**src/rtl/cpu_run_ctrl.sv**
```systemverilog
// Run/pause/single-step controller for the 6502 core.
// Debounces the board keys and drives cpu_reset / cpu_ce.
module cpu_run_ctrl #(
  parameter int unsigned RESET_CYCLES    = 255,
  parameter int unsigned DEBOUNCE_CYCLES = 20000,
  parameter int unsigned CE_DIV          = 1,
  parameter bit          BOOT_RUN        = 1'b1
) (
  input  logic       clk,
  input  logic       reset,
  input  logic       key_run_n,
  input  logic       key_step_n,
  input  logic       key_rst_n,
  output logic       cpu_reset,
  output logic       cpu_ce,
  output logic       running,
  output logic [1:0] state
);

  typedef enum logic [1:0] {
    ST_HOLD  = 2'd0,
    ST_RUN   = 2'd1,
    ST_PAUSE = 2'd2,
    ST_STEP  = 2'd3
  } state_e;

  localparam int KRUN  = 0;
  localparam int KSTEP = 1;
  localparam int KRST  = 2;

  localparam logic [19:0] DB_MAX   = 20'(DEBOUNCE_CYCLES - 1);
  localparam logic [15:0] HOLD_MAX = 16'(RESET_CYCLES - 1);
  localparam logic [15:0] CE_MAX   = 16'(CE_DIV - 1);

  logic [2:0] key_n;
  logic [2:0] s1_q, s1_d;
  logic [2:0] s2_q, s2_d;
  logic [2:0] db_q, db_d;
  logic [2:0] ev_q, ev_d;
  logic [2:0][19:0] cnt_q, cnt_d;

  state_e      state_q, state_d;
  logic [15:0] hold_cnt_q, hold_cnt_d;
  logic [15:0] ce_cnt_q, ce_cnt_d;

  assign key_n = {key_rst_n, key_step_n, key_run_n};

  // Press event fires only on the accepted 1->0 transition of db.
  always_comb begin
    s1_d  = key_n;
    s2_d  = s1_q;
    db_d  = db_q;
    ev_d  = '0;
    cnt_d = '0;
    for (int i = 0; i < 3; i++) begin
      if (s2_q[i] != db_q[i]) begin
        if (cnt_q[i] == DB_MAX) begin
          db_d[i] = s2_q[i];
          ev_d[i] = db_q[i];
        end else begin
          cnt_d[i] = cnt_q[i] + 20'd1;
        end
      end
    end
  end

  always_comb begin
    state_d = state_q;
    unique case (state_q)
      ST_HOLD: begin
        if (hold_cnt_q == HOLD_MAX)
          state_d = BOOT_RUN ? ST_RUN : ST_PAUSE;
      end
      ST_RUN: begin
        if (ev_q[KRUN]) state_d = ST_PAUSE;
      end
      ST_PAUSE: begin
        if (ev_q[KRUN])       state_d = ST_RUN;
        else if (ev_q[KSTEP]) state_d = ST_STEP;
      end
      ST_STEP: state_d = ST_PAUSE;
    endcase
    if (ev_q[KRST]) state_d = ST_HOLD;

    hold_cnt_d = '0;
    if (state_q == ST_HOLD && state_d == ST_HOLD
        && !ev_q[KRST])
      hold_cnt_d = hold_cnt_q + 16'd1;

    // ce_cnt restarts on every entry into RUN.
    ce_cnt_d = '0;
    if (state_q == ST_RUN && state_d == ST_RUN
        && ce_cnt_q != CE_MAX)
      ce_cnt_d = ce_cnt_q + 16'd1;
  end

  always_ff @(posedge clk) begin
    if (reset) begin
      s1_q       <= '1;
      s2_q       <= '1;
      db_q       <= '1;
      ev_q       <= '0;
      cnt_q      <= '0;
      state_q    <= ST_HOLD;
      hold_cnt_q <= '0;
      ce_cnt_q   <= '0;
    end else begin
      s1_q       <= s1_d;
      s2_q       <= s2_d;
      db_q       <= db_d;
      ev_q       <= ev_d;
      cnt_q      <= cnt_d;
      state_q    <= state_d;
      hold_cnt_q <= hold_cnt_d;
      ce_cnt_q   <= ce_cnt_d;
    end
  end

  assign state     = state_q;
  assign cpu_reset = (state_q == ST_HOLD);
  assign running   = (state_q == ST_RUN);
  assign cpu_ce    = (state_q == ST_RUN && ce_cnt_q == CE_MAX)
                   || (state_q == ST_STEP);

endmodule
```
**config.mk**
```make
export PLATFORM = ihp-sg13g2
export DESIGN_NAME = cpu_run_ctrl
export DESIGN_NICKNAME = d
export VERILOG_FILES = /design/src/rtl/cpu_run_ctrl.sv
export SDC_FILE = /design/constraint.sdc
export NUM_CORES = 1
export LEC_CHECK = 0
export BUFFER_PORTS_ARGS = -buffer_cell sg13g2_buf_4
export CORE_MARGIN = 30
export CORE_UTILIZATION = 37
export DETAILED_ROUTE_END_ITERATION = 8
export GPL_TIMING_DRIVEN = 0
export SETUP_SLACK_MARGIN = 0.02
export SLEW_MARGIN = 20
export SYNTH_ARGS = -nofsm -noshare
export SYNTH_HDL_FRONTEND = slang
export SYNTH_SLANG_ARGS = --single-unit
```
**constraint.sdc**
```tcl
create_clock -name clk -period 3.33 [get_ports clk]
set_clock_uncertainty 0.05 [all_clocks]
set_input_delay 0.666 -clock clk [delete_from_list [all_inputs] [get_ports clk]]
set_output_delay 0.666 -clock clk [all_outputs]
set_load 0.05 [all_outputs]
```
==> After elaboration in Yosys (flattened, before gate mapping) <==
Index checks and enable logic that the tools add are counted.
{ "totals": {"mem_bits_rw": 0, "latch_bits": 0, "output_inout_bits": 5, "word_cells": 66, "mem_count": 0, "input_bits": 5, "register_bits": 106, "romBits": 0} }
{ "op_classes": {"mux": 6, "shift": 0, "bitwise_logic": 8, "div": 0, "mul": 0, "n_lt_le_gt_ge": 0, "n_eq_ne": 11, "add_sub_neg": 5, "n_reduce_logical": 22} }
{ "op_table": {"columns": ["operator", "count"], "rows": [
  ["20-bit by 1-bit adder with 20-bit output, second input constant", 3],
  ["20-bit by 15-bit == test with 1-bit output, second input constant", 3],
  ["16-bit by 1-bit adder with 16-bit output, second input constant", 2],
  ["3-bit OR reduction", 6],
  ["16-bit by 8-bit == test with 1-bit output, second input constant", 1],
  ["16-bit zero test", 1],
  ["16-bit nonzero test", 1],
  ["2-bit 2-to-1 mux", 5],
  ["1-bit inverter", 8],
  ["2-bit one-hot mux with 4 select lines", 1],
  ["2-bit AND reduction", 3],
  ["1-bit logical AND", 5],
  ["2-bit by 1-bit == test with 1-bit output, second input constant", 2],
  ["2-bit == test, second input constant", 2],
  ["2-bit zero test", 2],
  ["2-bit OR reduction", 2],
  ["1-bit != test", 3],
  ["1-bit zero test", 1],
  ["1-bit logical OR", 1]
]} }

==> Depth between registers and ports, before layout <==
Gate-level depths: netlist (run 1).
{ "depth": {"depth_word": 9, "ltp_mapped": 8, "ltp_nobuf": 5} }

==> Least setup slack after synthesis (run 1) <==
OpenSTA, ideal clock, no wires.
{ "synth_timing": {"kind": "reg-to-output", "startpoint": "reg ce_cnt_q[0]", "endpoint": "out cpu_ce", "t_arrival_ps": 917, "required_ps": 2614, "setup_slack_ps": 1697, "path_buffers": 1, "stages_incl_launch_ff": 5, "path_cell_list": "dfrbpq_1 > buf_2 > nor4_1 > nand4_1 > a21oi_1"} }
{ "synth_via": {"elab_chain_cells": 3} }
{ "synth_rtl": {"columns": ["item", "line", "rtl"], "rows": [
  ["start: declaration", "44", "logic [15:0] ce_cnt_q, ce_cnt_d;"],
  ["start signal: assignment", "115", "ce_cnt_q <= ce_cnt_d;"],
  ["16-bit zero test", "122", "assign cpu_ce = (state_q == ST_RUN && ce_cnt_q == CE_MAX)"],
  ["1-bit logical AND", "122", null],
  ["1-bit logical OR", "123", "|| (state_q == ST_STEP);"],
  ["end: declaration", "15", "output logic cpu_ce,"]
]} }
No other way between the ends.

==> Worst setup path after layout (run 1) <==
Ends and elaborated chain as after synthesis.

==> results of run 1 <==
## path summary, 6_finish.rpt
path	endpoint	depth (start not counted)	slack, ps
min	s2_q[2]	1	230
max reg2reg	cnt_q[11]	10	1580
min reg2reg	s2_q[2]	1	230
max	cpu_ce	5	1340
## cell usage in the layout, fill, tap and decap left out, drive strengths merged, types with 12 or more instances in the layout
| cell | n |
|---|---|
| buf | 60 |
| nand2 | 31 |
| dfrbpq | 106 |
| xnor2 | 29 |
| and4 | 12 |
| nor2 | 103 |
| nand4 | 22 |
| nor4 | 15 |
| inv | 15 |
| nand3 | 24 |
| tiehi | 106 |
| xor2 | 60 |
## cell usage after synthesis, types with 2 or more instances
cell      count
dfrbpq_1    106
nor2_1      101
xor2_1       60
nand2_1      31
xnor2_1      29
nand3_1      24
nand4_1      22
nor4_1       13
and4_1       12
buf_2        11
and2_1       10
or2_1        10
and3_1        9
buf_1         9
inv_1         9
nor3_1        6
o21ai_1       4
a21oi_1       3
mux2_1        3
nand2b_1      3
nor2b_1       3
nor2_2        2
nor4_2        2
## power by group through the flow
stage,Combinational [mW],Sequential [mW],Clock [mW]
after floorplan,0.0258,1.74,0
after global placement,0.0323,1.74,0
after detailed placement,0.0342,1.74,0
after CTS,0.0343,1.72,1.11
after global routing,0.0414,1.72,1.16
final,0.0356,1.72,1.08
## cell type report
| class | count | share of cell area [%] |
|---|---|---|
| clock buffers | 17 | 6.90 |
| inverters | 9 | 0.451 |
| clock inverters | 6 | 0.301 |
| flip-flops and latches | 106 | 47.8 |
| multi-input cells | 350 | 33.6 |
| repair buffers | 21 | 2.00 |
| tie cells | 106 | 7.08 |
| plain buffers | 22 | 1.87 |
## metal layers
layer / wire, um / track usage (%)
Metal5: 0 / 0
Metal4: 69 / 0
Metal3: 4740 / 5.43
Metal2: 6580 / 8.46
## flip-flops by register name, indices dropped and copies added (netlist names)
register    count
hold_cnt_q     16
ce_cnt_q       16
s2_q            3
db_q            3
ev_q            3
cnt_q          60
s1_q            3
state           2
## logic make-up after synthesis
family / Yosys count / synth area share [%]
xor+xnor: 89 / 14.2
simple gates: 251 / 24.6
buf+inv: 31 / 2.77
flops: 106 / 57.0
compound gates: 7 / 0.697
other cells: 1 / 0.0797
mux: 3 / 0.598
## worst register-to-register path: stages (launching register included)
cell and delay, ps:
dfrbpq_1 230, and4_1 210, and2_1 100, buf_1 110, and4_1 220, nand2b_1 90, buf_4 90, buf_1 170
buf_8 120, buf_1 160, nor2_1 70
## per-stage QoR
| stage | worst slack (ps) | std cells | util, % |
|---|---|---|---|
| 3_3_place_gp | 1670 | 602 | 41.2 |
| 2_1_floorplan | 1700 | 593 | - |
| 4_1_cts | 1270 | 637 | 44.8 |
| 5_1_grt | 1180 | 637 | 44.8 |
| 3_5_place_dp | 1540 | 614 | 41.6 |
| 6_report | 1340 | 637 | 44.8 |
==> metrics.md, run 1 <==
| Metric | Value |
|---|---|
| Required @ worst endpoint | 2610 ps |
| Seq pwr share | 60.7% |
| Post_cts resized | 0 |
| Average cell area after synthesis | 18.7 um^2 |
| Final Hold Violating Endpoints | 0 |
| FP Rows | 41 |
| Area grow syn2layout | 19.3% |
| Setup Buffers After CTS | 0 |
| Maximum buffer depth of the clock tree | 2 |
| Main synth FF type | dfrbpq_1 |
| Cell Area, Placed | 0.0101 mm^2 |
| FF+latch area | 0.00519 mm^2 |
| Vias | 3273 |
| Tot Pwr | 2.84 mW |
| Share of cells above drive strength 1 | 6.91% |
| Final period util | 59.9% |
| NetSw | 384 uW |
| Sw Share | 13.5% |
| TAP cells | 0 |
| RSZ-0062 raised after global routing | false |
| Core area | 0.0243 mm^2 |
| Die area | 0.0470 mm^2 |
| Fill cells | 1430 |
| N_diodes | 0 |
| Crit path buf inv count | 2 |
| Internal power | 2.45 mW |
| Initial Util | 37.5% |
| Pleak | 886 nW |
| Starting DRT DRC Count | 108 |
| Peak Freq | 502 MHz |
| Hold Path Class | reg -> reg |
| Pwr Density | 261 mW/mm^2 |
| Clock power frac | 38.1% |
| Register clock-pin slew on the reported worst setup and hold paths | 30 ps |
| Maximum vdd drop | 4.02 mV |
| CTS H-tree depth | 4 |
| Avg WL per Cell | 17.9 um |
| Logic pwr share | 1.3% |
| Max-fanout violation count | 1 |
| Pre-Repair DR Iteration Count | 4 |
| Yosys cell types | 29 |
| CP max stage cell | nand4_1 |
| Arrival time at the worst endpoint | 1280 ps |
| Vias per std cell | 5.14 |
| # DRC | 0 |
| Mapped Area | 0.00910 mm^2 |
| Initial antenna violation count | 0 |
| Hold Slack | 231 ps |
| Worst slew pin tran | 328 ps |
| Final setup fails | 0 |
| Overall global routing resource usage | 3.39% |
| CTS Hold Buffers Added | 0 |
| Top post-synthesis cells by area | dfrbpq_1, xor2_1, nor2_1 |
| Total CTS buffers | 17 |
| Worst setup path category | reg -> out |
| PortBufs | 9 |
| Num Clock Sinks | 106 |
| Failing checks | fanout limit |
| Die outline height | 217 um |
| Mapped Cells | 488 |
| Largest net degree at the start of global routing | 17 |
| Fin. max-slew vios | 0 |
| Critical path launch point type | flip-flop |
| Root Driver | buf_8 |
| Clk Latency, worst-skew pair | 300 ps |
| Critical Path End Type | output port |
| CTS tree | built |
| Multi-input logic area | 0.00365 mm^2 |
| Largest area contributor in the netlist | dfrbpq_1 |
| Slew margin rel. | 86.9% |
| Die X | 217 um |
| Global-route wire length before repair | 19400 um |
| Max_cap viols | 0 |
| Vias in the first global route | 3480 |
| Top-area cell type share of the netlist area | 57.0% |
| Fin area | 0.0109 mm^2 |
| Critical path's top delay family | simple AND/OR/NAND/NOR gates |
| Nets@finish | 638 |
| GR Overflow Total | 0 |
| Synth warn | 1 |
| #FFs+latches synth | 106 |
| Worst reg2reg startpoint | cnt_q[0] |
| Critical Path, Cell by Cell | buf_2 > nor4_1 > nand4_1 > a21oi_1 > buf_4 |
| Crit path launch | ce_cnt_q[0] |
| ANT nets after route | 0 |
| DP Wirelength | 8580 um |
| Tmin final | 1990 ps |
| Final WL | 11400 um |
| Worst Hold Launch | s1_q[2] |
| Crit Path Max Fanout | 6 |
| Routability Congestion | 0.475 |
| Setup TNS | 0 ps |
| Outcome | finished with violations |
| CP peak stage delay | 230 ps |
| Post-synthesis sequential area ratio | 57.0% |
| Boundary Pins | 10 |
Note: power is estimated with default switching activity, not from simulation.
==> run 2, diff against run 1 <==
==> constraint.sdc (replaced) <==
create_clock -name clk -period 1.6 [get_ports clk]
set_clock_uncertainty 0.05 [all_clocks]
set_input_delay 0.32 -clock clk [delete_from_list [all_inputs] [get_ports clk]]
set_output_delay 0.32 -clock clk [all_outputs]
set_load 0.05 [all_outputs]
==> metrics.md, run 2 (synthesis results as in run 1) <==
| Metric | Value |
|---|---|
| Seq pwr share | 60.7% (about the same) |
| CTS Hold Buffers Added | 0 (unchanged) |
| Slew margin rel. | 86.6% (-0.34 points) |
| Flop2flop setup slack | 150 ps (-1430 ps) |
| Peak Freq | 678 MHz |
| Tmin final | 1480 ps |
| Worst Hold Launch | key_rst_n |
| Pleak | 877 nW (-1.1%) |
| Total CTS buffers | 17 (unchanged) |
| Worst reg2reg startpoint | cnt_q[40] |
| Global-route wire length before repair | 19600 um (+0.78%) |
| Min-Delay Endpoint | s1_q[2] |
| Overall global routing resource usage | 3.42% (+0.024 points) |
| Final worst slack | 124 ps (-1210 ps) |
| Largest net degree at the start of global routing | 17 (unchanged) |
| Root Driver | buf_8 |
| Final setup fails | 0 (unchanged) |
| Largest register FFs | 60 (unchanged) |
| Share of cells above drive strength 1 | 9.74% (+2.8 points) |
| Vias | 3315 (+1.3%) |
| Clock power frac | 38.0% (about the same) |
| GR Overflow Total | 0 (unchanged) |
| CP peak stage delay | 200 ps (-30 ps) |
| CP max stage cell | dfrbpq_1 |
| Nets@finish | 648 (+1.6%) |
| Worst setup path category | reg -> out |
| Pre-Repair DR Iteration Count | 4 (unchanged) |
| Max-fanout violation count | 1 (unchanged) |
| Logic pwr share | 1.3% (about the same) |
| Boundary Pins | 10 (unchanged) |
| Arrival time at the worst endpoint | 1110 ps (-170 ps) |
| Sw Share | 13.5% (-0.024 points) |
| CTS H-tree depth | 4 (unchanged) |
| Failing checks | fanout limit |
| Post-Place Setup Slack | -185 ps (-1730 ps) |
| Crit Path Max Fanout | 4 (-2) |
| Required @ worst endpoint | 1230 ps (-1380 ps) |
| Max_cap viols | 0 (unchanged) |
| R2R Path End | cnt_q[58] |
| Worst r2r path cells | 7 (-3) |
| Hold Path Class | in -> reg |
| NetSw | 798 uW (+110%) |
| Final Hold Violating Endpoints | 0 (unchanged) |
| Core area | 0.0243 mm^2 (unchanged) |
| Initial antenna violation count | 0 (unchanged) |
| Most frequent cells in the layout | tiehi, dfrbpq_1, nor2_1 |
| CTS tree | built |
| Setup TNS | 0 ps (unchanged) |
| Die area | 0.0470 mm^2 (unchanged) |
| Critical Path End Type | output port |
| Critical path launch point type | flip-flop |
| Num Clock Sinks | 106 (unchanged) |
| Internal power | 5.11 mW (+110%) |
| Post-route insts no fill | 647 (+1.6%) |
| Die X | 217 um (unchanged) |
| Avg WL per Cell | 17.9 um (+0.30%) |
| Final period util | 92.2% |
| Die outline height | 217 um (unchanged) |
| Critical path's top delay family | simple AND/OR/NAND/NOR gates |
| Tot Pwr | 5.91 mW (+110%) |
| # DRC | 0 (unchanged) |
| Fin util | 45.6% (+0.79 points) |
| Maximum vdd drop | 8.34 mV (+110%) |
| Fin. max-slew vios | 0 (unchanged) |
| Routability Congestion | 0.475 (unchanged) |
| Vias per std cell | 5.12 (-0.28%) |
| Final WL | 11600 um (+1.9%) |
| FP Rows | 41 (unchanged) |
| PortBufs | 9 (unchanged) |
| N_diodes | 0 (unchanged) |
| TAP cells | 0 (unchanged) |
| Biggest regs | cnt_q: 60 flops, ce_cnt_q: 16 flops, hold_cnt_q: 16 flops |
| ANT nets after route | 0 (unchanged) |
| Starting DRT DRC Count | 128 (+19%) |
| Placed Instances | 614 (unchanged) |
| Most common cell after layout, fill and taps aside | tiehi |
| Area grow syn2layout | 21.5% |
| Cells on Worst Hold Path | 2 (+1) |
| Worst slew pin tran | 336 ps (+8.44 ps) |
| RSZ-0062 raised after global routing | true |
| Crit path buf inv count | 2 (unchanged) |
| Initial Util | 37.5% (unchanged) |
| DP Wirelength | 8580 um (unchanged) |
| Clk Latency, worst-skew pair | 300 ps (about the same) |
| Critical Path, Cell by Cell | nor4_1 > nand4_1 > buf_2 > a21oi_2 > buf_8 |
| Largest reg by FF count | cnt_q |
| Vias in the first global route | 3512 (+0.92%) |
| Register clock-pin slew on the reported worst setup and hold paths | 30 ps (about the same) |
| Pwr Density | 534 mW/mm^2 (+100%) |
| Maximum buffer depth of the clock tree | 2 (unchanged) |
| Outcome | finished with violations |
## run 2: power groups by stage
stage	sequential, mW	clock (mW)	combinational, mW
3_5_place_dp	3.62	0	0.0711
2_1_floorplan	3.62	0	0.0536
5_1_grt	3.58	2.41	0.0887
4_1_cts	3.58	2.31	0.0721
6_report	3.59	2.25	0.0765
3_3_place_gp	3.62	0	0.0671
## run 2: metrics by stage
stage / hold WS, ps / instance area, um^2
floorplan: 216 / 9870
global placement: 218 / 10000
detailed placement: 222 / 10100
CTS: 135 / 10900
global route: 134 / 11100
finish: 154 / 11100
## run 2: per-layer routing
| metal | wire length (um) | vias to the layer above | part of all wire [%] | track usage, % |
|---|---|---|---|---|
| Metal5 | 0 | - | 0 | 0 |
| Metal4 | 82 | 0 | 0.71 | 0 |
| Metal3 | 4760 | 10 | 41 | 5.45 |
| Metal2 | 6760 | 1396 | 58 | 8.55 |
| Metal1 | - | 1909 | - | - |
## run 2: worst max path at each step
| stage | start | end | slack, ps | cells past startpoint |
|---|---|---|---|---|
| global route | ce_cnt_q[7] | cpu_ce | 10 | 5 |
| detailed placement | cnt_q[0] | cnt_q[11] | -190 | 10 |
| CTS | cnt_q[40] | cnt_q[57] | 20 | 9 |
| finish | ce_cnt_q[11] | cpu_ce | 120 | 5 |
| floorplan | state[0] | ce_cnt_q[4] | 150 | 6 |
| global placement | cnt_q[0] | cnt_q[10] | 230 | 8 |
## run 2: layout make-up
class                      count  area, um^2
buffer                        20         194
clock buffer                  17         749
clock inverter                 6        32.7
fill                        1421       13200
inverter                       9        49.0
multi-input combinational    350        3710
sequential                   106        5200
tie                          106         769
timing repair buffer          33         350
## run 2: what timing repair did
action,CTS,global route
pin swaps,3,6
setup endpoints to repair,25,33
gates cloned,0,0
gates resized for setup,9,15
hold endpoints to repair,0,0
setup buffers,4,8
==> run 3, diff against run 2 <==
--- a/config.mk
+++ b/config.mk
@@ -6,6 +6,7 @@
 export NUM_CORES = 1
 export LEC_CHECK = 0
 export BUFFER_PORTS_ARGS = -buffer_cell sg13g2_buf_4
+export CORE_ASPECT_RATIO = 0.9
 export CORE_MARGIN = 30
 export CORE_UTILIZATION = 37
 export DETAILED_ROUTE_END_ITERATION = 8
==> metrics.md, run 3 (synthesis results as in run 1) <==
| Metric | Value |
|---|---|
| # DRC | 0 (unchanged) |
| N_diodes | 0 (unchanged) |
| Final setup fails | 0 (unchanged) |
| Initial antenna violation count | 0 (unchanged) |
| Outcome | finished with violations |
| Required @ worst endpoint | 1230 ps (about the same) |
| Final Hold Violating Endpoints | 0 (unchanged) |
| Critical path launch point type | flip-flop |
| Global-route wire length before repair | 19700 um (+0.70%) |
| GR Overflow Total | 0 (unchanged) |
| Placed Instances | 614 (unchanged) |
| Boundary Pins | 10 (unchanged) |
| Num Clock Sinks | 106 (unchanged) |
| Worst slew pin tran | 323 ps (-13.4 ps) |
| Max_cap viols | 0 (unchanged) |
| Die X | 225 um (+3.9%) |
| Initial Util | 37.5% (about the same) |
| Critical Path End Type | output port |
| FP Rows | 39 (-4.9%) |
| PortBufs | 9 (unchanged) |
| GRT Metal4 Usage | 0% (unchanged) |
| Register clock-pin slew on the reported worst setup and hold paths | 30 ps (about the same) |
| Peak Freq | 674 MHz (-0.52%) |
| Vias | 3290 (-0.75%) |
| Arrival time at the worst endpoint | 1110 ps (about the same) |
| Largest register FFs | 60 (unchanged) |
| Avg WL per Cell | 18.0 um (+0.38%) |
| Hold Path Class | in -> reg |
| Most common cell after layout, fill and taps aside | tiehi |
| Slew margin rel. | 87.1% (+0.54 points) |
| Area grow syn2layout | 21.0% |
| Overall global routing resource usage | 3.44% (+0.022 points) |
| Total CTS buffers | 17 (unchanged) |
| Fin area | 0.0110 mm^2 (-0.38%) |
| CTS tree | built |
| TAP cells | 0 (unchanged) |
| Core area | 0.0243 mm^2 (about the same) |
| Largest net degree at the start of global routing | 17 (unchanged) |
| Tmin final | 1480 ps (+7.71 ps) |
| Clk Latency, worst-skew pair | 300 ps (about the same) |
| Final WL | 11600 um (about the same) |
| Worst setup path category | reg -> out |
| Share of cells above drive strength 1 | 10.1% (+0.36 points) |
| Maximum buffer depth of the clock tree | 2 (unchanged) |
| Die area | 0.0471 mm^2 (about the same) |
| Nets@finish | 645 (-0.46%) |
| Most frequent cells in the layout | tiehi, dfrbpq_1, nor2_1 |
| Die outline height | 209 um (-3.7%) |
| Biggest regs | cnt_q: 60 flops, ce_cnt_q: 16 flops, hold_cnt_q: 16 flops |
| ANT nets after route | 0 (unchanged) |
| RSZ-0062 raised after global routing | false |
| Metal3 Track Usage GR | 5.65% (+0.20 points) |
| Fin. max-slew vios | 0 (unchanged) |
| Vias per std cell | 5.11 (-0.29%) |
| Vias in the first global route | 3525 (+0.37%) |
| Most Used Layer, Global Route | Metal2 |
| CTS H-tree depth | 4 (unchanged) |
| Post-route insts no fill | 644 (-0.46%) |
| Setup TNS | 0 ps (unchanged) |
| Largest reg by FF count | cnt_q |
| DP Wirelength | 8660 um (+0.89%) |
| Cell Area, Placed | 0.0101 mm^2 (unchanged) |
| Root Driver | buf_8 |
| Pleak | 880 nW (+0.36%) |
| Failing checks | fanout limit |
| Routability Congestion | 0.476 (+0.11%) |
| Pre-Repair DR Iteration Count | 4 (unchanged) |
| Crit Path Max Fanout | 4 (unchanged) |
| Final period util | 92.7% (+0.48 points) |
| Maximum vdd drop | 7.91 mV (-5.2%) |
| Max-fanout violation count | 1 (unchanged) |
| Starting DRT DRC Count | 96 (-25%) |
| Pwr Density | 536 mW/mm^2 (+0.22%) |
| Metal2 usage | 8.38% (-0.17 points) |
run 3: changes by cell type in the layout (fill, tap and decap cells not counted), sizes merged:
cell	previous run	this run
buf	70	67
run 3: worst paths after layout:
| path | start | end | slack, ps | cells after the start |
|---|---|---|---|---|
| max | ce_cnt_q[2] | cpu_ce | 120 | 4 |
| min | key_rst_n | s1_q[2] | 150 | 2 |
| max reg2reg | cnt_q[9] | cnt_q[10] | 130 | 10 |
| min reg2reg | s1_q[2] | s2_q[2] | 230 | 1 |
run 3: repair_timing:
action                                  CTS  global route
hold buffers                              0             0
endpoints found under the setup margin   25            34
gates resized for setup                   9            14
pin swaps                                 4             7
setup buffers                             2             7
run 3: critical path: stages, from the launching register on:
cell      delay [ps]
dfrbpq_1         220
nor4_2           150
nand4_1          210
a21oi_2          130
buf_8            110
run 3: layer usage:
metal | wire length (um) | vias up
Metal1 | - | 1908
Metal2 | 6680 | 1358
Metal3 | 4840 | 24
Metal4 | 71 | 0
Metal5 | 0 | -
run 3: layout make-up:
type	count	area, um^2
Buffer	20	194
Fill cell	1426	13300
Clock inverter	6	32.7
Tie cell	106	769
Inverter	9	49.0
Timing Repair Buffer	30	316
Sequential cell	106	5200
Clock buffer	17	749
Multi-Input combinational cell	350	3710
run 3: stage by stage:
| step | power [mW] | utilization [%] | hold WS [ps] | worst slack, ps |
|---|---|---|---|---|
| floorplan | 3.67 | - | 216 | 154 |
| global placement | 3.68 | 41.2 | 219 | 229 |
| detailed placement | 3.69 | 41.5 | 226 | -157 |
| CTS | 5.95 | 45.0 | 137 | 35.1 |
| global route | 6.07 | 45.4 | 123 | 19.9 |
| finish | 5.90 | 45.4 | 151 | 117 |
run 3: power breakdown:
part | switching, mW | total [mW] | internal (mW)
clock network | 0.731 | 2.24 | 1.51
logic | 0.0525 | 0.0759 | 0.0233
registers | 0.00687 | 3.59 | 3.58
total | 0.790 | 5.90 | 5.11
